<file path="src/rtl/session_pkg.sv">
// Shared word-type, command, call-state and error-bit definitions for the
// session receive stage.
package session_pkg;

   localparam logic [1:0] TYPE_NONE  = 2'b00;
   localparam logic [1:0] TYPE_CTRL  = 2'b01;
   localparam logic [1:0] TYPE_AUDIO = 2'b10;
   localparam logic [1:0] TYPE_BAD   = 2'b11;

   localparam logic [7:0] CMD_RING   = 8'h01;
   localparam logic [7:0] CMD_ACCEPT = 8'h02;
   localparam logic [7:0] CMD_HANGUP = 8'h03;
   localparam logic [7:0] CMD_REJECT = 8'h04;

   typedef enum logic [1:0] {
      ST_IDLE      = 2'd0,
      ST_RINGING   = 2'd1,
      ST_CONNECTED = 2'd2,
      ST_CLOSING   = 2'd3
   } call_state_t;

   localparam int ERR_OVF = 0;
   localparam int ERR_UDF = 1;
   localparam int ERR_BAD = 2;

   function automatic logic cmd_known(input logic [7:0] cmd);
      return (cmd == CMD_RING) || (cmd == CMD_ACCEPT) ||
             (cmd == CMD_HANGUP) || (cmd == CMD_REJECT);
   endfunction

endpackage

</file>
<file path="src/rtl/session_rcv_if.sv">
// Transport-to-session word strobe with the backpressure return path.
interface session_rcv_if;
   logic [1:0]  sendingToSession;
   logic [15:0] data;
   logic        sessionBusy;

   modport master (output sendingToSession, output data, input sessionBusy);
   modport slave  (input sendingToSession, input data, output sessionBusy);
endinterface

</file>
<file path="src/rtl/session_audio_fifo.sv">
// Audio sample FIFO: registered pop data, flush clears pointers and count,
// overflow/underflow are same-cycle pulses for the parent's sticky flags.
module session_audio_fifo #(
   parameter int AUDIO_DEPTH = 64
) (
   input  logic                           clk,
   input  logic                           reset,
   input  logic                           wr_en,
   input  logic [15:0]                    din,
   input  logic                           rd_en,
   input  logic                           flush,
   output logic [15:0]                    dout,
   output logic                           dout_valid,
   output logic [$clog2(AUDIO_DEPTH):0]   count,
   output logic                           overflow,
   output logic                           underflow
);
   localparam int AW = $clog2(AUDIO_DEPTH);
   localparam logic [AW:0] FULL_CNT = (AW+1)'(AUDIO_DEPTH);

   logic [15:0]   mem [AUDIO_DEPTH];
   logic [AW-1:0] wptr;
   logic [AW-1:0] rptr;
   logic          wr_ok;
   logic          rd_ok;

   // Full/empty decisions use the pre-edge count, so a pop never frees a slot
   // for a write on the same edge.
   assign wr_ok     = wr_en && (count < FULL_CNT) && !flush;
   assign rd_ok     = rd_en && (count != '0) && !flush;
   assign overflow  = wr_en && (count == FULL_CNT) && !flush;
   assign underflow = rd_en && (count == '0) && !flush;

   always_ff @(posedge clk) begin
      if (reset && wr_ok) begin
         mem[wptr] <= din;
      end
   end

   always_ff @(posedge clk) begin
      if (!reset) begin
         wptr       <= '0;
         rptr       <= '0;
         count      <= '0;
         dout       <= '0;
         dout_valid <= 1'b0;
      end else if (flush) begin
         wptr       <= '0;
         rptr       <= '0;
         count      <= '0;
         dout_valid <= 1'b0;
      end else begin
         dout_valid <= rd_ok;
         if (wr_ok) begin
            wptr <= wptr + 1'b1;
         end
         if (rd_ok) begin
            dout <= mem[rptr];
            rptr <= rptr + 1'b1;
         end
         case ({wr_ok, rd_ok})
            2'b10:   count <= count + 1'b1;
            2'b01:   count <= count - 1'b1;
            default: count <= count;
         endcase
      end
   end

endmodule

</file>
<file path="src/rtl/session_rcv.sv">
// Session receive stage: control-word decode into the call FSM, audio
// buffering toward playback, sticky error flags and transport backpressure.
//
//   state     | meaning
//   IDLE      | no call; waiting for RING
//   RINGING   | incoming call announced, caller_id latched
//   CONNECTED | call up, audio words are buffered
//   CLOSING   | one-cycle teardown; FIFO flushed on exit
module session_rcv
   import session_pkg::*;
#(
   parameter int AUDIO_DEPTH = 64,
   parameter int BUSY_MARGIN = 8
) (
   input  logic               clk,
   input  logic               reset,
   session_rcv_if.slave       tp,
   input  logic               audio_rd_en,
   output logic [15:0]        audio_out,
   output logic               audio_valid,
   output logic               audio_empty,
   output logic               ctrl_valid,
   output logic [7:0]         ctrl_cmd,
   output logic [7:0]         ctrl_arg,
   output logic [1:0]         call_state,
   output logic [7:0]         caller_id,
   output logic [2:0]         err_flags
);
   localparam int AW = $clog2(AUDIO_DEPTH);
   localparam logic [AW:0] BUSY_TH = (AW+1)'(AUDIO_DEPTH - BUSY_MARGIN);

   call_state_t state_q;
   call_state_t state_d;
   logic        is_ctrl;
   logic [7:0]  cmd;
   logic [7:0]  arg;
   logic        fifo_wr;
   logic        fifo_flush;
   logic        latch_caller;
   logic        busy_force;
   logic [AW:0] fifo_count;
   logic        fifo_ovf;
   logic        fifo_udf;
   logic        bad_word;
   logic        busy_q;

   assign is_ctrl  = (tp.sendingToSession == TYPE_CTRL);
   assign cmd      = tp.data[15:8];
   assign arg      = tp.data[7:0];
   assign bad_word = (tp.sendingToSession == TYPE_BAD) || (is_ctrl && !cmd_known(cmd));

   always_ff @(posedge clk) begin
      if (!reset) begin
         state_q <= ST_IDLE;
      end else begin
         state_q <= state_d;
      end
   end

   // CLOSING always exits to IDLE; HANGUP is honoured from every other state.
   always_comb begin
      state_d = state_q;
      if (state_q == ST_CLOSING) begin
         state_d = ST_IDLE;
      end else if (is_ctrl) begin
         if (cmd == CMD_HANGUP) begin
            state_d = ST_CLOSING;
         end else begin
            case (state_q)
               ST_IDLE: begin
                  if (cmd == CMD_RING) state_d = ST_RINGING;
               end
               ST_RINGING: begin
                  if (cmd == CMD_ACCEPT)      state_d = ST_CONNECTED;
                  else if (cmd == CMD_REJECT) state_d = ST_CLOSING;
               end
               default: state_d = state_q;
            endcase
         end
      end
   end

   always_comb begin
      fifo_flush   = (state_q == ST_CLOSING);
      fifo_wr      = (tp.sendingToSession == TYPE_AUDIO) && (state_q == ST_CONNECTED);
      latch_caller = is_ctrl && (cmd == CMD_RING) && (state_q == ST_IDLE);
      busy_force   = (state_d == ST_CLOSING);
   end

   session_audio_fifo #(.AUDIO_DEPTH(AUDIO_DEPTH)) u_fifo (
      .clk        (clk),
      .reset      (reset),
      .wr_en      (fifo_wr),
      .din        (tp.data),
      .rd_en      (audio_rd_en),
      .flush      (fifo_flush),
      .dout       (audio_out),
      .dout_valid (audio_valid),
      .count      (fifo_count),
      .overflow   (fifo_ovf),
      .underflow  (fifo_udf)
   );

   always_ff @(posedge clk) begin
      if (!reset) begin
         ctrl_valid <= 1'b0;
         ctrl_cmd   <= '0;
         ctrl_arg   <= '0;
         caller_id  <= '0;
         err_flags  <= '0;
         busy_q     <= 1'b0;
      end else begin
         ctrl_valid <= is_ctrl;
         if (is_ctrl) begin
            ctrl_cmd <= cmd;
            ctrl_arg <= arg;
         end
         if (latch_caller) begin
            caller_id <= arg;
         end
         if (fifo_ovf) err_flags[ERR_OVF] <= 1'b1;
         if (fifo_udf) err_flags[ERR_UDF] <= 1'b1;
         if (bad_word) err_flags[ERR_BAD] <= 1'b1;
         // Built from the count register, so it trails occupancy by a cycle.
         busy_q <= (fifo_count >= BUSY_TH) || busy_force;
      end
   end

   assign tp.sessionBusy = busy_q;
   assign audio_empty    = (fifo_count == '0);
   assign call_state     = state_q;

endmodule

</file>
<file path="src/flat_wrapper.sv">
// flat-port wrapper written by rule: the top's interface ports become plain ports
module session_rcv_flat import session_pkg::*;
#(
   parameter int AUDIO_DEPTH = 64,
   parameter int BUSY_MARGIN = 8
)
  (clk, reset, audio_rd_en, audio_out, audio_valid, audio_empty, ctrl_valid, ctrl_cmd, ctrl_arg, call_state, caller_id, err_flags, tp_sendingToSession, tp_data, tp_sessionBusy);
  session_rcv_if tp_i ();
  input  logic clk;
  input  logic reset;
  input  logic audio_rd_en;
  output logic [15:0] audio_out;
  output logic audio_valid;
  output logic audio_empty;
  output logic ctrl_valid;
  output logic [7:0] ctrl_cmd;
  output logic [7:0] ctrl_arg;
  output logic [1:0] call_state;
  output logic [7:0] caller_id;
  output logic [2:0] err_flags;
  input wire logic [$bits(tp_i.sendingToSession)-1:0] tp_sendingToSession;
  input wire logic [$bits(tp_i.data)-1:0] tp_data;
  output wire logic [$bits(tp_i.sessionBusy)-1:0] tp_sessionBusy;
  assign tp_i.sendingToSession = tp_sendingToSession;
  assign tp_i.data = tp_data;
  assign tp_sessionBusy = tp_i.sessionBusy;
  session_rcv #(.AUDIO_DEPTH(AUDIO_DEPTH), .BUSY_MARGIN(BUSY_MARGIN)) u_core (.clk(clk), .reset(reset), .tp(tp_i), .audio_rd_en(audio_rd_en), .audio_out(audio_out), .audio_valid(audio_valid), .audio_empty(audio_empty), .ctrl_valid(ctrl_valid), .ctrl_cmd(ctrl_cmd), .ctrl_arg(ctrl_arg), .call_state(call_state), .caller_id(caller_id), .err_flags(err_flags));
endmodule
</file>
<file path="config.mk">
export PLATFORM = ihp-sg13g2
export DESIGN_NAME = session_rcv_flat
export DESIGN_NICKNAME = d
export VERILOG_FILES = /design/src/rtl/session_pkg.sv /design/src/rtl/session_rcv_if.sv /design/src/rtl/session_audio_fifo.sv /design/src/rtl/session_rcv.sv /design/src/flat_wrapper.sv
export SDC_FILE = /design/constraint.sdc
export NUM_CORES = 1
export LEC_CHECK = 0
export BUFFER_PORTS_ARGS = -buffer_cell sg13g2_buf_2
export CAP_MARGIN = 30
export CORE_MARGIN = 20
export CORE_UTILIZATION = 60
export CTS_CLUSTER_DIAMETER = 50
export DETAILED_ROUTE_END_ITERATION = 16
export GPL_TIMING_DRIVEN = 1
export PLACE_DENSITY = 0.8
export SLEW_MARGIN = 10
export SYNTH_ARGS = -nofsm -noshare
export SYNTH_HDL_FRONTEND = slang
export SYNTH_SLANG_ARGS = --single-unit
export TNS_END_PERCENT = 10
</file>
<file path="constraint.sdc">
create_clock -name clk -period 2.1 [get_ports clk]
set_clock_uncertainty 0.15 [all_clocks]
set_input_delay 0 -clock clk [delete_from_list [all_inputs] [get_ports clk]]
set_output_delay 0 -clock clk [all_outputs]
set_load 0.1 [all_outputs]
</file>
<file path="ihp-sg13g2_excerpts/config.mk">
# Excerpt of ihp-sg13g2/config.mk
# A value set with ?= is a default, which the design's own settings replace.
export DONT_USE_CELLS += \
sg13g2_lgcp_1 \
sg13g2_sighold \
sg13g2_slgcp_1 \
sg13g2_dfrbp_2
export IO_PLACER_V ?= Metal2
export IO_PLACER_H ?= Metal3
export CORE_MARGIN ?= 17.5
export PLACE_DENSITY ?= 0.65
export MIN_ROUTING_LAYER    ?= Metal2
export MAX_ROUTING_LAYER    ?= Metal5
</file>
<file path="ihp-sg13g2_excerpts/tech.lef">
# Excerpt of ihp-sg13g2/lef/sg13g2_tech.lef
LAYER Metal1
  TYPE ROUTING ;
  DIRECTION HORIZONTAL ;
  PITCH 0.42 ;
  WIDTH 0.16 ;
END Metal1
LAYER Metal2
  TYPE ROUTING ;
  DIRECTION VERTICAL ;
  PITCH 0.48 ;
  WIDTH 0.20 ;
END Metal2
LAYER Metal3
  TYPE ROUTING ;
  DIRECTION HORIZONTAL ;
  PITCH 0.42 ;
  WIDTH 0.20 ;
END Metal3
LAYER Metal4
  TYPE ROUTING ;
  DIRECTION VERTICAL ;
  PITCH 0.48 ;
  WIDTH 0.20 ;
END Metal4
LAYER Metal5
  TYPE ROUTING ;
  DIRECTION HORIZONTAL ;
  PITCH 0.42 ;
  WIDTH 0.20 ;
END Metal5
# Excerpt of ihp-sg13g2/lef/sg13g2_stdcell.lef
SITE CoreSite
  CLASS CORE ;
  SIZE 0.48 BY 3.78 ;
END CoreSite
</file>
<file path="ihp-sg13g2_excerpts/setRC.tcl">
# Excerpt of ihp-sg13g2/setRC.tcl
# Resistance in kohm and capacitance in pF, per um of wire. Final timing uses extracted values instead.
set_layer_rc -layer Metal2 -resistance 2.53519E-03 -capacitance 1.69121E-04
set_layer_rc -layer Metal3 -resistance 1.54329E-03 -capacitance 1.82832E-04
set_layer_rc -layer Metal4 -resistance 6.31424E-04 -capacitance 1.66454E-04
set_layer_rc -layer Metal5 -resistance 6.84051E-04 -capacitance 8.57431E-05
set_wire_rc -signal -resistance 2.07259E-03 -capacitance 1.73072E-04
set_wire_rc -clock -resistance 2.48603E-03 -capacitance 1.44812E-04
</file>
<file path="ihp-sg13g2_excerpts/cells.lib">
/* An excerpt, not the whole library; the values are those that the flow read. It holds, for a
   selection of cell families, the type with the most instances after synthesis of run 1. Some cells
   of the worst setup path after layout of run 1 are included. Some of that path's arcs have their
   delay table, with only the index points near the path's slews and loads. Where several tables fit
   an arc's edges, the slowest sets its delay; tables that set no delay on this path are left out.
   The other tables are samples, cut to their first index points. Everything else is left out. */
/* ihp-sg13g2/lib/sg13g2_stdcell_typ_1p20V_25C.lib */
library (sg13g2_stdcell_typ_1p20V_25C) {
  delay_model : table_lookup;
  capacitive_load_unit (1,pf);
  leakage_power_unit : "1pW";
  time_unit : "1ns";
  voltage_unit : "1V";
  input_threshold_pct_fall : 50;
  input_threshold_pct_rise : 50;
  nom_temperature : 25;
  nom_voltage : 1.2;
  output_threshold_pct_fall : 50;
  output_threshold_pct_rise : 50;
  slew_lower_threshold_pct_fall : 20;
  slew_lower_threshold_pct_rise : 20;
  slew_upper_threshold_pct_fall : 80;
  slew_upper_threshold_pct_rise : 80;
  operating_conditions (sg13g2_stdcell_typ_1p20V_25C) {
    process : 1;
    temperature : 25;
    voltage : 1.2;
  }
  power_lut_template (POWER_7x7ds1) {
    variable_1 : input_transition_time;
    variable_2 : total_output_net_capacitance;
  }
  lu_table_template (TIMING_DELAY_7x7ds1) {
    variable_1 : input_net_transition;
    variable_2 : total_output_net_capacitance;
  }
  power_lut_template (passive_POWER_7x1ds1) {
    variable_1 : input_transition_time;
  }
  cell (sg13g2_and2_2) {
    area : 10.8864;
    pin (X) {
      direction : "output";
      function : "(A*B)";
      timing () {
        related_pin : "A";
        timing_sense : positive_unate;
        timing_type : combinational;
        cell_rise (TIMING_DELAY_7x7ds1) {
          index_1 ("0.0186, 0.0966");
          index_2 ("0.001, 0.0468");
          values ( \
            "0.0820807, 0.159907", \
            "0.118442, 0.19711" \
          );
        }
      }
    }
    pin (A) {
      direction : "input";
      capacitance : 0.00253864;
      rise_capacitance : 0.00254264;
      fall_capacitance : 0.00253463;
    }
    pin (B) {
      direction : "input";
      capacitance : 0.00255322;
      rise_capacitance : 0.00261141;
      fall_capacitance : 0.00249503;
    }
  }
  cell (sg13g2_buf_1) {
    area : 7.2576;
    cell_leakage_power : 110.317;
    pin (X) {
      direction : "output";
      function : "A";
    }
    pin (A) {
      direction : "input";
      capacitance : 0.00226339;
      rise_capacitance : 0.00229273;
      fall_capacitance : 0.00223405;
    }
  }
  cell (sg13g2_buf_2) {
    area : 9.072;
    pin (X) {
      direction : "output";
      function : "A";
      timing () {
        related_pin : "A";
        timing_sense : positive_unate;
        timing_type : combinational;
        cell_fall (TIMING_DELAY_7x7ds1) {
          index_1 ("0.3294, 0.6408, 1.263");
          index_2 ("0.001, 0.0468");
          values ( \
            "0.154834, 0.224317", \
            "0.200369, 0.278554", \
            "0.25536, 0.348347" \
          );
        }
      }
    }
    pin (A) {
      direction : "input";
      capacitance : 0.00261926;
      rise_capacitance : 0.002663;
      fall_capacitance : 0.00257552;
    }
  }
  cell (sg13g2_dfrbpq_1) {
    area : 48.9888;
    cell_leakage_power : 510.516;
    pin (Q) {
      direction : "output";
      function : "IQ";
      timing () {
        related_pin : "CLK";
        timing_sense : non_unate;
        timing_type : rising_edge;
        cell_rise (TIMING_DELAY_7x7ds1) {
          index_1 ("0.0186, 0.0966, 0.174");
          index_2 ("0.001, 0.0234");
          values ( \
            "0.156312, 0.221556", \
            "0.193883, 0.259702", \
            "0.219552, 0.28525" \
          );
        }
      }
    }
    pin (CLK) {
      direction : "input";
      capacitance : 0.00276968;
      rise_capacitance : 0.00296935;
      fall_capacitance : 0.00253673;
      internal_power () {
        rise_power (passive_POWER_7x1ds1) {
          index_1 ("0.0186, 0.0966, 0.174");
          values ( \
            "0.0110468, 0.0106605, 0.0106869" \
          );
        }
      }
    }
    pin (D) {
      direction : "input";
      capacitance : 0.00141962;
      rise_capacitance : 0.00140953;
      fall_capacitance : 0.00142972;
    }
    pin (RESET_B) {
      direction : "input";
      capacitance : 0.00508666;
      rise_capacitance : 0.00509659;
      fall_capacitance : 0.00507838;
    }
    ff (IQ,IQN) {
      clear : "RESET_B'";
      clocked_on : "CLK";
      next_state : "D";
    }
  }
  cell (sg13g2_mux2_1) {
    area : 18.144;
    cell_leakage_power : 246.339;
    pin (X) {
      direction : "output";
      function : "(!S*A0)+(S*A1)";
      timing () {
        related_pin : "S";
        timing_sense : negative_unate;
        timing_type : combinational;
        when : "(A0 * !A1)";
        cell_rise (TIMING_DELAY_7x7ds1) {
          index_1 ("0.0186, 0.0966");
          index_2 ("0.001, 0.0234");
          values ( \
            "0.115562, 0.184804", \
            "0.148863, 0.218209" \
          );
        }
      }
      internal_power () {
        related_pin : "S";
        rise_power (POWER_7x7ds1) {
          index_1 ("0.0186, 0.0966, 0.174");
          index_2 ("0.001, 0.0234, 0.039");
          values ( \
            "0.00907677, 0.00945737, 0.00948487", \
            "0.00898543, 0.00934673, 0.00940513", \
            "0.00895423, 0.00924473, 0.00930633" \
          );
        }
      }
    }
    pin (A0) {
      direction : "input";
      capacitance : 0.00278055;
      rise_capacitance : 0.00282301;
      fall_capacitance : 0.00273808;
    }
    pin (A1) {
      direction : "input";
      capacitance : 0.00288461;
      rise_capacitance : 0.0029269;
      fall_capacitance : 0.00284232;
    }
    pin (S) {
      direction : "input";
      capacitance : 0.00505031;
      rise_capacitance : 0.00509659;
      fall_capacitance : 0.00500403;
    }
  }
  cell (sg13g2_nand2b_1) {
    area : 9.072;
    cell_leakage_power : 128.618;
    pin (Y) {
      direction : "output";
      function : "!(!A_N*B)";
    }
    pin (A_N) {
      direction : "input";
      capacitance : 0.00224218;
      rise_capacitance : 0.0022721;
      fall_capacitance : 0.00221226;
    }
    pin (B) {
      direction : "input";
      capacitance : 0.00302537;
      rise_capacitance : 0.00314371;
      fall_capacitance : 0.00290704;
    }
  }
  cell (sg13g2_nand4_1) {
    area : 10.8864;
    pin (Y) {
      direction : "output";
      function : "!(A*B*C*D)";
      timing () {
        related_pin : "D";
        timing_sense : negative_unate;
        timing_type : combinational;
        cell_fall (TIMING_DELAY_7x7ds1) {
          index_1 ("0.0186, 0.0966");
          index_2 ("0.001, 0.0234");
          values ( \
            "0.0829563, 0.26089", \
            "0.108794, 0.289985" \
          );
        }
      }
    }
    pin (A) {
      direction : "input";
      capacitance : 0.00287103;
      rise_capacitance : 0.00290247;
      fall_capacitance : 0.00283958;
    }
    pin (B) {
      direction : "input";
      capacitance : 0.00301034;
      rise_capacitance : 0.00310698;
      fall_capacitance : 0.00291369;
    }
    pin (C) {
      direction : "input";
      capacitance : 0.00302907;
      rise_capacitance : 0.00313842;
      fall_capacitance : 0.00291972;
    }
    pin (D) {
      direction : "input";
      capacitance : 0.00299934;
      rise_capacitance : 0.00312127;
      fall_capacitance : 0.00287742;
    }
  }
  cell (sg13g2_nor3_2) {
    area : 16.3296;
    pin (Y) {
      direction : "output";
      function : "!(A+B+C)";
      timing () {
        related_pin : "C";
        timing_sense : negative_unate;
        timing_type : combinational;
        cell_rise (TIMING_DELAY_7x7ds1) {
          index_1 ("0.0186, 0.0966, 0.174");
          index_2 ("0.001, 0.0468");
          values ( \
            "0.0462979, 0.253526", \
            "0.0695274, 0.282839", \
            "0.0837911, 0.313448" \
          );
        }
      }
    }
    pin (A) {
      direction : "input";
      capacitance : 0.00575969;
      rise_capacitance : 0.00569391;
      fall_capacitance : 0.00582547;
    }
    pin (B) {
      direction : "input";
      capacitance : 0.0057518;
      rise_capacitance : 0.00575015;
      fall_capacitance : 0.00575344;
    }
    pin (C) {
      direction : "input";
      capacitance : 0.00557185;
      rise_capacitance : 0.00574315;
      fall_capacitance : 0.00540054;
    }
  }
  cell (sg13g2_o21ai_1) {
    area : 9.072;
    cell_leakage_power : 126.64;
    pin (Y) {
      direction : "output";
      function : "!((A1+A2)*B1)";
    }
    pin (A1) {
      direction : "input";
      capacitance : 0.00337155;
      rise_capacitance : 0.00346418;
      fall_capacitance : 0.00327892;
    }
    pin (A2) {
      direction : "input";
      capacitance : 0.0033406;
      rise_capacitance : 0.00352754;
      fall_capacitance : 0.00315366;
    }
    pin (B1) {
      direction : "input";
      capacitance : 0.00320963;
      rise_capacitance : 0.00329962;
      fall_capacitance : 0.00311964;
    }
  }
}
</file>
=== Word level (Yosys, flattened, before mapping) ===
Memory sizes are Yosys's and may differ from the RTL's. A register that Yosys moved wholly into a read port is not among the register bits.
Cells that the tools add are included.

* Flip-flop bits (word level): 51
* Bits in writable memories: 1024
* Bits of input ports: 21
* Output and inout bits: 49
* Word-level logic and storage cells: 73
* Memories: 1

{| class="wikitable"
|+ Memory list
! name !! words !! width !! rd ports !! clocked after Yosys merged registers in !! write ports !! line !! text
|-
| u_core.u_fifo.mem || 64 || 16 || 1 || 1 || 1 || session_audio_fifo.sv:21 || <nowiki>logic [15:0] mem [AUDIO_DEPTH];</nowiki>
|}

* Add/sub/neg operators: 4
* Order comparisons: 2
* Equal/unequal tests: 14
* Muxes and demuxes: 10
* Bitwise gates (word level): 2
* Reductions and logical operators: 27

{| class="wikitable"
|+ Operators with widths
! kind !! count
|-
| == test 8 x 2 -> 1 bit, second input constant || 2
|-
| case mux 7 bit (2 select lines) || 1
|-
| logical AND 1 bit || 13
|-
| adder 6 x 1 -> 6 bit, second input constant || 2
|-
| == test 2 bit, second input constant || 6
|-
| two-way mux 2 bit || 6
|-
| == test 8 x 1 -> 1 bit, second input constant || 1
|-
| == test 8 x 3 -> 1 bit, second input constant || 1
|-
| adder 7 x 1 -> 7 bit, second input constant || 1
|-
| == test 7 bit, second input constant || 1
|-
| >= comparator 7 x 6 -> 1 bit, second input constant || 1
|-
| logical NOT 7 bit || 1
|-
| less-than comparator 7 bit, second input constant || 1
|-
| nonzero test 7 bit || 1
|-
| subtractor 7 x 1 -> 7 bit, second input constant || 1
|-
| == test 2 x 1 -> 1 bit, second input constant || 3
|-
| logical OR 1 bit || 5
|-
| case mux 2 bit (2 select lines) || 1
|-
| logical NOT 1 bit || 3
|-
| logical NOT 2 bit || 1
|-
| two-way mux 1 bit || 2
|-
| inverter 1 bit || 2
|-
| AND reduction 2 bit || 1
|-
| nonzero test 2 bit || 1
|-
| OR reduction 2 bit || 1
|}

=== Depth between registers and ports, before layout ===
Gate-level depths: netlist of run 1.

* Word-level depth: 9
* Depth in mapped cells: 12
* Gate-level depth less buffers: 7

=== Cells and area by module ===
From an unflattened synthesis of run 1, not the netlist that was laid out.

* Cells, all modules: 3574
* Area, all modules: 93739.0 um^2

{| class="wikitable"
|+ By module, submodules not included
! module !! instances !! cells each !! area an instance (um^2) !! seq. area each (um^2)
|-
| session_audio_fifo || 1 || 3427 || 91115.4 || 51928.1
|-
| session_rcv || 1 || 147 || 2623.6 || 1518.7
|}

=== Worst setup path before layout of run 1 ===
No wires, ideal clock.

* Kind: reg2reg
* From: register u_core.state_q[1] (netlist: u_core.call_state[1])
* To: memory u_core.u_fifo.mem[38][10]
* Setup time: 123 ps
* Arrival: 1799 ps
* Setup slack: 28 ps
* Cell stages (with the launch flop): 13
* Buffers on the path: 6
* Cell sequence: dfrbpq_1 buf_16 nor2b_2 and2_2 buf_8 and4_1 buf_8 nand3_1 buf_4 nor2_2 buf_8 buf_16 mux2_2

* Word-level cells in the longest chain between the ends: 7
* Elaborated cells on any way between the ends: 9

{| class="wikitable"
|+ RTL lines
! item !! line !! text
|-
| start: declaration || session_rcv.sv:32 || <nowiki>call_state_t state_q;</nowiki>
|-
| start signal: assignment || session_rcv.sv:56 || <nowiki>state_q <= state_d;</nowiki>
|-
| == test 2 bit || session_rcv.sv:85 || <nowiki>fifo_wr = (tp.sendingToSession == TYPE_AUDIO) && (state_q == ST_CONNECTED);</nowiki>
|-
| logical AND 1 bit || session_rcv.sv:85 ||
|-
| logical AND 1 bit || session_audio_fifo.sv:29 || <nowiki>assign wr_ok = wr_en && (count < FULL_CNT) && !flush;</nowiki>
|-
| logical AND 1 bit * || session_audio_fifo.sv:29 ||
|-
| logical AND 1 bit * || session_audio_fifo.sv:35 || <nowiki>if (reset && wr_ok) begin</nowiki>
|-
| two-way mux 1 bit * || session_audio_fifo.sv:35 ||
|-
| two-way mux 1 bit (not written as such) * || session_audio_fifo.sv:36 || <nowiki>mem[wptr] <= din;</nowiki>
|-
| end: declaration || session_audio_fifo.sv:21 ||
|}

Mark *: on every way between the ends. The rest lies on a longest branch, timed or not.

=== Worst setup path after layout of run 1 ===
* From: register u_core.state_q[1] (netlist: u_core.call_state[1])
* To: memory u_core.u_fifo.mem[58][2]

Same word-level chain as after synthesis.

=== Cells and area after synthesis of run 1, for the excerpt's cell types ===
{| class="wikitable"
|+ Cells by type
! cell type !! count !! area of all instances (um^2)
|-
| dfrbpq_1 || 1091 || 53446.8
|-
| mux2_1 || 1052 || 19087.5
|-
| buf_1 || 173 || 1255.6
|-
| o21ai_1 || 150 || 1360.8
|-
| nand2b_1 || 134 || 1215.6
|-
| buf_2 || 72 || 653.2
|-
| nand4_1 || 16 || 174.2
|-
| nor3_2 || 4 || 65.3
|-
| and2_2 || 1 || 10.9
|-
| types not in the excerpt (31) || 945 || 17635.0
|-
| all cells || 3638 || 94904.9
|}

=== Worst setup path after layout of run 1, arc by arc ===
Extracted parasitics: loads include the wires, and delays are computed at the effective capacitance, not at the whole load.

* Kind: reg2reg
* Clock arrival at the launching flip-flop: 0.4078 ns

{| class="wikitable"
|+ Arc by arc
! cell type !! pins !! edges !! input wire delay (ns) !! slew at the input (ns) !! fanout !! output load (pF) !! cell delay (ns) !! arrival at the output (ns)
|-
| dfrbpq_1 || CLK -> Q || rise -> rise || 0.0000 || 0.0232 || 2 || 0.0066 || 0.1748 || 0.5826
|-
| nor2b_2 || B_N -> Y || rise -> rise || 0.0000 || 0.0373 || 3 || 0.0116 || 0.1190 || 0.7017
|-
| and2_2 || A -> X || rise -> rise || 0.0001 || 0.0672 || 3 || 0.0253 || 0.1460 || 0.8478
|-
| nand4_1 || D -> Y || rise -> fall || 0.0007 || 0.0677 || 1 || 0.0042 || 0.1253 || 0.9738
|-
| buf_1 || A -> X || fall -> fall || 0.0001 || 0.0924 || 5 || 0.0313 || 0.1577 || 1.1316
|-
| nor3_2 || C -> Y || fall -> rise || 0.0004 || 0.1028 || 2 || 0.0070 || 0.0988 || 1.2307
|-
| buf_1 || A -> X || rise -> rise || 0.0000 || 0.0903 || 4 || 0.0359 || 0.1809 || 1.4116
|-
| nand2_1 || A -> Y || rise -> fall || 0.0013 || 0.1519 || 6 || 0.0634 || 0.3587 || 1.7716
|-
| buf_2 || A -> X || fall -> fall || 0.0004 || 0.3645 || 4 || 0.0304 || 0.2050 || 1.9770
|-
| mux2_1 || S -> X || fall -> rise || 0.0003 || 0.0678 || 1 || 0.0086 || 0.1599 || 2.1372
|}

* Arrival: 2.1374 ns
* Data required time: 2.2298 ns
* Setup slack: 0.0924 ns

==> results.cfg, run 1 <==
[layout]
fillers = 5904
multiInputGateArea_um2 = 35100
layout-drive-gt1-share_pct = 10.8
stdcell_count = 5239
area_delta_synth_final_pct = 19.3
seqCellArea_um2 = 53400
mostFrequentLayoutCells = 1091 x tiehi, 1090 x dfrbpq_1, 1052 x mux2_1
final_common_cell = tiehi
fin_nets = 5182

[setup_path]
r2r_cells = 9
slowest_stage = nand2_1
end_kind = register
crit_top_cell = buf_1
worstPathCellList = nor2b_2 -> and2_2 -> nand4_1 -> buf_1 -> nor3_2 -> buf_1 -> nand2_1 -> buf_2 -> mux2_1
crit_fanout = 6
rrSetupSlack_ns = 0.09
worstReg2RegStart = u_core.call_state[1]
cp_top_family = simple AND/OR/NAND/NOR gates
cp-start-kind = register
required_ns = 2.23
path_buf_inv = 3
critical_path_class = register to register
cp.arrival_ns = 2.14
r2r-end = u_core.u_fifo.mem[58][2]
path_depth = 9
cpPeakStageDelay_ns = 0.36

[power]
p_int_mw = 46.8
swShare_pct = 18.0
p_comb_share_pct = 10.9
seqPwrFrac_pct = 50.0
vdd_drop_max_v = 0.0100
p_leak_nw = 3590
switchingPower_mw = 10.3
p_clk_share_pct = 39.1
power_density_nw_per_um2 = 505

[synthesis]
ys_warn_count = 1
yosysSeqAreaShare_pct = 56.3
netlist_area_um2 = 94900
synth-seq-cells = 1091
synth_top_area_share_pct = 56.3
avgSynthCellArea_um2 = 26.1
ys_top_cells_by_area = dfrbpq_1 56%, mux2_1 20%, mux4_1 8.5%, buf_8 1.7%, buf_16 1.6%
synth_cells = 3638
synth.distinct_cells = 40
yosysTopAreaCell = dfrbpq_1

[cts]
cts_tree = built
cts.sinks = 1091
clkTransAtPathRegs_ns = 0.02
h-tree-depth = 5
clockRootBuffer = buf_16
cts_buffer_depth = 4
clock_latency_ns = 0.42
cts_buffers = 203

[routing]
drc_errors = 0
wire_per_inst_um = 36.7
first_pass_iters = 5
num_vias = 32713
wl_metal3_mm = 85.5
routed_wl_mm = 192
wl_metal4_mm = 7.60
wl_metal2_mm = 98.4
ant_nets = 0
vias_per_cell = 6.24
highest_layer = Metal5
drt-initial-drc-count = 1938

[global_routing]
grt_pass1_vias = 34274
grt_pass1_wl_mm = 279
grt_remaining_overflow = 0
gr-usage-all-layers_pct = 12.8
grt_start_max_net_pins = 17
antenna_found_initial = 0

[sta]
drv_fanout = 2
rsz0062_at_grt = yes
setup_viol = 0
finalHoldViolations = 0
worst_pin_slew_ns = 0.526
max_freq_ghz = 0.498
hold_ws_ns = 0.0904
fin_crit_sh_pct = 95.6
setup_ws_ns = 0.0924
min_period_ns = 2.01
drv_slew = 0
slew_headroom_pct = 79.0

[hold_path]
min_to = u_core.u_fifo.mem[22][8]
hold_path_depth = 3
min_from = tp_data[8]
hold_class = primary input to register

[flow_run]
drv_cap = 0

[die]
num_tap_cells = 0
fp.dieW_um = 438
initial_core_util_pct = 60.7
ios = 70
dieArea_um2 = 192000
rows = 104
die_h_um = 438
core_area_um2 = 156000

[status]
status = finished with violations
violations = fanout limit

[place]
routabilityCongestion = 0.487
dp.cells = 4921
place.port_buffers = 69
hpwl_mm = 142
dp_slack_ns = -0.0328
logic make-up (layout without fill, tap and decap cells):
logic type	Yosys count	count (layout)	share of synthesized area (%)
AOI/OAI and AO/OA	291	291	2.99
other	1	1096	0.00765
DFF	1091	1091	56.3
muxes	1271	1271	28.8
and+or+nand+nor	516	516	4.93
xor gates and xnor gates	18	18	0.275
buffers and inverters	450	956	6.73
per-layer routing:
metal	vias to the layer above	GRT usage [%]
Metal5	-	0.0976
Metal1	16229	-
Metal3	927	20.7
Metal2	15512	30.7
Metal4	45	0.467
worst reg2reg max path: stages (launching register included):
cell and delay (ns):
dfrbpq_1 0.17, nor2b_2 0.12, and2_2 0.15, nand4_1 0.13, buf_1 0.16, nor3_2 0.10
buf_1 0.18, nand2_1 0.36, buf_2 0.21, mux2_1 0.16
registers in the layout, indices dropped and copies added (netlist names):
name                      count
u_core.u_fifo.dout           16
u_core.ctrl_arg               8
u_core.u_fifo.count           7
u_core.u_fifo.mem          1024
u_core.u_fifo.wptr            6
u_core.ctrl_cmd               8
u_core.u_fifo.dout_valid      1
u_core.u_fifo.rptr            6
u_core.ctrl_valid             1
u_core.call_state             2
u_core.err_flags              3
u_core.tp.sessionBusy         1
u_core.caller_id              8
metrics by stage:
step	util [%]	cell area (µm²)	total power, mW	setup TNS (ns)
4_1_cts	72.4	113000	57.0	0
3_5_place_dp	65.5	102000	34.8	-0.0328
3_3_place_gp	65.5	102000	34.8	-0.982
5_1_grt	72.5	113000	58.2	-0.00472
6_report	72.5	113000	57.2	0
2_1_floorplan	-	103000	33.5	0
what timing repair did:
action                                  4_1_cts  5_1_grt
endpoints found under the setup margin       10       77
endpoints found under the hold margin       381        0
gates resized for setup                       2        7
pin swaps                                     0        3
hold buffers                                 32        0
setup buffers                                 0        3
synthesized netlist by cell type, drive strengths merged:
cell type / n
buf: 436
mux4: 211
nor2b: 28
nand2b: 135
mux2: 1060
a221oi: 9
tiehi: 1
o21ai: 150
nand4: 16
or2: 5
nor3: 11
a21o: 3
xor2: 2
nor4: 19
and3: 9
nand3b: 2
nor2: 100
a21oi: 56
and4: 11
a22oi: 73
nand3: 61
or3: 1
and2: 29
nand2: 89
xnor2: 16
dfrbpq: 1091
inv: 14
layout make-up:
cell class,count,share of cell area (%)
Antenna cell,5,0.0240
Clock buffer,227,8.80
Clock inverter,51,0.292
Inverter,14,0.0721
Multi-Input combinational cell,2096,31.0
Sequential cell,1091,47.2
Tie cell,1091,6.99
Timing Repair Buffer,664,5.63
how the worst max path moves through the flow:
stage | startpoint | to
after floorplan | u_core.call_state[1] | u_core.u_fifo.mem[38][10]
after global placement | u_core.call_state[1] | u_core.u_fifo.mem[59][15]
after detailed placement | u_core.u_fifo.rptr[1] | u_core.u_fifo.dout[4]
after CTS | u_core.u_fifo.rptr[0] | u_core.u_fifo.dout[15]
after global routing | u_core.call_state[1] | u_core.u_fifo.mem[48][3]
final | u_core.call_state[1] | u_core.u_fifo.mem[58][2]
power groups by stage:
stage / Sequential (mW) / Combinational (mW) / Clock (mW)
floorplan: 29.1 / 4.41 / 0
global placement: 28.8 / 6.01 / 0
detailed placement: 28.8 / 6.06 / 0
CTS: 28.6 / 6.13 / 22.3
global route: 28.6 / 6.54 / 23.1
finish: 28.6 / 6.26 / 22.3
Power figures use the tool's default switching activity.
==> run 2, diff against run 1 <==
--- a/config.mk
+++ b/config.mk
@@ -8,11 +8,11 @@
 export BUFFER_PORTS_ARGS = -buffer_cell sg13g2_buf_2
 export CAP_MARGIN = 30
 export CORE_MARGIN = 20
-export CORE_UTILIZATION = 60
+export CORE_UTILIZATION = 49
 export CTS_CLUSTER_DIAMETER = 50
 export DETAILED_ROUTE_END_ITERATION = 16
 export GPL_TIMING_DRIVEN = 1
-export PLACE_DENSITY = 0.8
+export PLACE_DENSITY = 0.67
 export SLEW_MARGIN = 10
 export SYNTH_ARGS = -nofsm -noshare
 export SYNTH_HDL_FRONTEND = slang
==> results.cfg, run 2 (synthesized netlist as in run 1, its figures left out) <==
[status]
status = finished with violations
violations = fanout limit

[global_routing]
grt_remaining_overflow = 0
antenna_found_initial = 3
gr-usage-all-layers_pct = 10.5
grt_pass1_vias = 34052
grt_pass1_wl_mm = 275
grt_start_max_net_pins = 17

[layout]
multiInputGateArea_um2 = 35100
largest_reg_flops = 1024
fillers = 9052
layout-drive-gt1-share_pct = 12.2
top_regs = u_core.u_fifo.mem: 1024 flops, u_core.u_fifo.dout: 16 flops
regMostFlops = u_core.u_fifo.mem
n_antenna_cell = 0
final_util_pct = 59.9
final_common_cell = tiehi
mostFrequentLayoutCells = 1091 x tiehi, 1090 x dfrbpq_1, 1052 x mux2_1
fin_nets = 5229
seqCellArea_um2 = 53400
area_delta_synth_final_pct = 20.7

[cts]
cts.sinks = 1091
h-tree-depth = 5
cts_buffer_depth = 4
cts_buffers = 214
clkTransAtPathRegs_ns = 0.02
cts_tree = built
clock_latency_ns = 0.43
clockRootBuffer = buf_16

[power]
power_density_nw_per_um2 = 510
p_leak_nw = 5630
vdd_drop_max_v = 0.0417
power_mw = 58.4

[routing]
first_pass_iters = 4
drt-initial-drc-count = 1682
routed_wl_mm = 190
wl_metal4_mm = 4.45
wl_metal2_mm = 96.9
highest_layer = Metal5
ant_nets = 0
vias_per_cell = 5.93
drc_errors = 0
num_vias = 31517
wl_metal3_mm = 88.2
wire_per_inst_um = 35.7

[die]
rows = 115
die_h_um = 480
initial_core_util_pct = 49.7
fp.dieW_um = 480
dieArea_um2 = 230000
num_tap_cells = 0
core_area_um2 = 191000
ios = 70

[place]
place.port_buffers = 69
routabilityCongestion = 0.482
hpwl_mm = 144
dp_slack_ns = 0.0450

[sta]
setup_viol = 0
fin_crit_sh_pct = 96.3
finalHoldViolations = 0
slew_headroom_pct = 82.3
hold_ws_ns = 0.105
setup_ws_ns = 0.0778
tns_ns = 0
drv_fanout = 1
min_period_ns = 2.02
rsz0062_at_grt = yes
max_freq_ghz = 0.495
worst_pin_slew_ns = 0.443
drv_slew = 0

[setup_path]
end_kind = register
r2r_cells = 8
crit_fanout = 8
startpoint = tp_data[11]
endpoint = u_core.caller_id[7]
cp-start-kind = primary input
critical_path_class = primary input to register
worstReg2RegStart = u_core.call_state[1]
rrSetupSlack_ns = 0.09
r2r-end = u_core.u_fifo.mem[21][13]
cp.arrival_ns = 2.17
required_ns = 2.25

[flow_run]
drv_cap = 0

[hold_path]
hold_class = primary input to register
-- run 2: changes by cell type in the layout (fill, tap and decap cells not counted), moves of 5 or more --
cell and delta:
inv_4 +9, inv_2 +11, buf_8 +19, buf_4 +11, antennanp -5, buf_2 +20, buf_16 +8, inv_1 +8
-- run 2: layout make-up --
| type | instances | share of cell area, % |
|---|---|---|
| sequential | 1091 | 46.7 |
| multi-input combinational | 2096 | 30.6 |
| clock buffer | 244 | 9.24 |
| tie | 1091 | 6.91 |
| timing repair buffer | 700 | 6.00 |
| clock inverter | 79 | 0.482 |
| inverter | 14 | 0.0713 |
-- run 2: worst min-delay path by stage --
stage	from	to	slack, ns	depth (start not counted)
finish	tp_data[9]	u_core.u_fifo.mem[17][9]	0.10	3
floorplan	tp_sendingToSession[0]	u_core.err_flags[2]	-0.03	2
CTS	tp_data[6]	u_core.ctrl_arg[6]	0.003	4
global route	tp_data[9]	u_core.u_fifo.mem[17][9]	0.02	3
global placement	tp_sendingToSession[0]	u_core.err_flags[2]	0.06	3
detailed placement	tp_sendingToSession[0]	u_core.err_flags[2]	0.07	3
-- run 2: power by group --
group	switching (mW)	internal, mW
clock network	7.31	16.3
registers	0.170	28.4
logic	3.05	3.15
total	10.5	47.9
-- run 2: stage by stage --
stage / instances / area [µm²]
after floorplan: 4728 / 103000
after global placement: 4959 / 103000
after detailed placement: 4959 / 103000
after CTS: 5313 / 114000
after global routing: 5315 / 115000
final: 5315 / 115000
-- run 2: timing repair --
item / CTS / global route
hold buffers: 31 / 0
hold endpoints to repair: 325 / 0
resized for setup: 0 / 13
endpoints found under the setup margin: 0 / 162
setup buffers: 0 / 2
-- run 2: critical path, cell delays in order --
cell and delay (ns):
dlygate4sd3_1 0.36, buf_2 0.12, nor4_1 0.29, buf_1 0.23
nand2b_1 0.12, nor2_2 0.13, nand3_1 0.10, buf_2 0.19
mux2_1 0.17, and2_1 0.08, dlygate4sd3_1 0.36
-- run 2: routing by layer --
layer	up-vias	track usage, %
Metal1	16394	-
Metal2	14604	24.3
Metal3	505	17.8
Metal4	14	0.382
Metal5	-	0.0161
==> run 3, diff against run 2 <==
--- a/config.mk
+++ b/config.mk
@@ -5,7 +5,7 @@
 export SDC_FILE = /design/constraint.sdc
 export NUM_CORES = 1
 export LEC_CHECK = 0
-export BUFFER_PORTS_ARGS = -buffer_cell sg13g2_buf_2
+export BUFFER_PORTS_ARGS = -buffer_cell sg13g2_buf_4
 export CAP_MARGIN = 30
 export CORE_MARGIN = 20
 export CORE_UTILIZATION = 49
==> results.cfg, run 3 (synthesized netlist as in run 1, its figures left out) <==
[die]
initial_core_util_pct = 49.7
core_area_um2 = 191000
die_h_um = 480
rows = 115
fp.dieW_um = 480
ios = 70
num_tap_cells = 0
dieArea_um2 = 230000

[layout]
regMostFlops = u_core.u_fifo.mem
n_antenna_cell = 0
fin_nets = 5230
stdcell_count = 5305
area_delta_synth_final_pct = 20.9
mostFrequentLayoutCells = 1091 x dfrbpq_1, 1091 x tiehi, 1052 x mux2_1
layout-drive-gt1-share_pct = 12.0
largest_reg_flops = 1024
fillers = 9031
top_regs = u_core.u_fifo.mem: 1024 flops, u_core.u_fifo.dout: 16 flops

[setup_path]
crit_fanout = 7
cpPeakStageDelay_ns = 0.26
worstReg2RegStart = u_core.call_state[0]
cp-start-kind = register
critical_path_class = register to register
slowest_stage = nor4_1
rrSetupSlack_ns = 0.08
end_kind = register
crit_top_cell = buf_1
required_ns = 2.23
cp.arrival_ns = 2.15
r2r-end = u_core.u_fifo.dout[15]
worstPathCellList = buf_1 -> nand2_1 -> nand2_1 -> buf_1 -> nor4_1 -> buf_1 -> a22oi_1 -> a21oi_1 -> nor4_1
r2r_cells = 9

[sta]
rsz0062_at_grt = yes
drv_slew = 0
fin_crit_sh_pct = 96.0
setup_viol = 0
tns_ns = 0
min_period_ns = 2.02
hold_ws_ns = 0.0771
finalHoldViolations = 0
slew_headroom_pct = 79.8
drv_fanout = 1
worst_pin_slew_ns = 0.505
max_freq_ghz = 0.496

[routing]
routed_wl_mm = 192
wl_metal4_mm = 4.90
first_pass_iters = 4
num_vias = 31762
wire_per_inst_um = 36.2
drc_errors = 0
vias_per_cell = 5.99
ant_nets = 0
drt-initial-drc-count = 1598
wl_metal3_mm = 89.3
wl_metal2_mm = 97.7

[hold_path]
min_to = u_core.u_fifo.dout[14]
min_from = reset
hold_path_depth = 4
hold_class = primary input to register

[place]
routabilityCongestion = 0.473
place.port_buffers = 69
hpwl_mm = 144
dp.cells = 4955

[global_routing]
antenna_found_initial = 2
grt_pass1_wl_mm = 279
grt_pass1_vias = 34293
grt_remaining_overflow = 0
grt_start_max_net_pins = 17
gr-usage-all-layers_pct = 10.7

[flow_run]
drv_cap = 0

[cts]
h-tree-depth = 5
cts_tree = built
cts_buffers = 212
cts_buffer_depth = 4
clock_latency_ns = 0.42
cts.sinks = 1091
clkTransAtPathRegs_ns = 0.03
clockRootBuffer = buf_16

[power]
p_leak_nw = 5630
vdd_drop_max_v = 0.00793
power_mw = 58.1
power_density_nw_per_um2 = 506

[status]
status = finished with violations
violations = fanout limit
==> run 3: cell types whose count changed in the layout (fill, tap and decap cells not counted), sizes merged <==
cell / delta
buf: -12
dlygate4sd3: +8
inv: -6
==> run 3: cell type report <==
type / instances / area [µm²] / share of cell area [%]
Tie cell: 1091 / 7920 / 6.90
Inverter: 14 / 81.6 / 0.0711
Clock inverter: 73 / 492 / 0.428
Timing Repair Buffer: 703 / 7420 / 6.47
Multi-Input combinational cell: 2096 / 35100 / 30.6
Clock buffer: 237 / 10300 / 9.01
Sequential cell: 1091 / 53400 / 46.6
==> run 3: repair_timing <==
action / in CTS / in global routing
gates resized for setup: 0 / 16
cloned: 0 / 0
setup buffers: 0 / 1
setup endpoints to repair: 24 / 110
endpoints found under the hold margin: 474 / 2
pin swaps: 0 / 2
hold buffers: 37 / 2
==> run 3: worst max-delay path by stage <==
stage                         startpoint                        end  slack (ns)
floorplan           u_core.call_state[1]  u_core.u_fifo.mem[38][10]        0.03
global placement    u_core.call_state[1]  u_core.u_fifo.mem[43][14]       0.004
detailed placement  u_core.call_state[1]  u_core.u_fifo.mem[43][14]       0.003
CTS                 u_core.call_state[1]   u_core.u_fifo.mem[19][2]       0.008
global route        u_core.call_state[0]     u_core.u_fifo.dout[15]       -0.05
finish              u_core.call_state[0]     u_core.u_fifo.dout[15]        0.08
==> run 3: stage by stage <==
| stage | setup slack (ns) | utilization, % | cell area [µm²] |
|---|---|---|---|
| 3_3_place_gp | 0.00375 | 54.0 | 103000 |
| 6_report | 0.0845 | 60.1 | 115000 |
| 4_1_cts | 0.00777 | 60.0 | 115000 |
| 3_5_place_dp | 0.00347 | 54.0 | 103000 |
| 2_1_floorplan | 0.0276 | - | 103000 |
| 5_1_grt | -0.0538 | 60.1 | 115000 |
==> run 3: report_power, final <==
part	internal, mW	switching, mW	total (mW)
registers	28.4	0.183	28.6
logic	3.25	3.08	6.34
clock network	15.9	7.27	23.2
==> run 3: worst max-delay path: cells and delay by family, from the launching register on <==
family | cells | cell delay (ns)
and+or+nand+nor | 4 | 0.63
buffers and inverters | 3 | 0.59
AOI/OAI and AO/OA | 2 | 0.34
DFF | 1 | 0.18
==> run 3: layer usage <==
| metal | share of wire [%] | GRT usage [%] |
|---|---|---|
| Metal5 | 0.063 | 0.00440 |
| Metal4 | 2.6 | 0.281 |
| Metal3 | 47 | 18.2 |
| Metal2 | 51 | 24.8 |
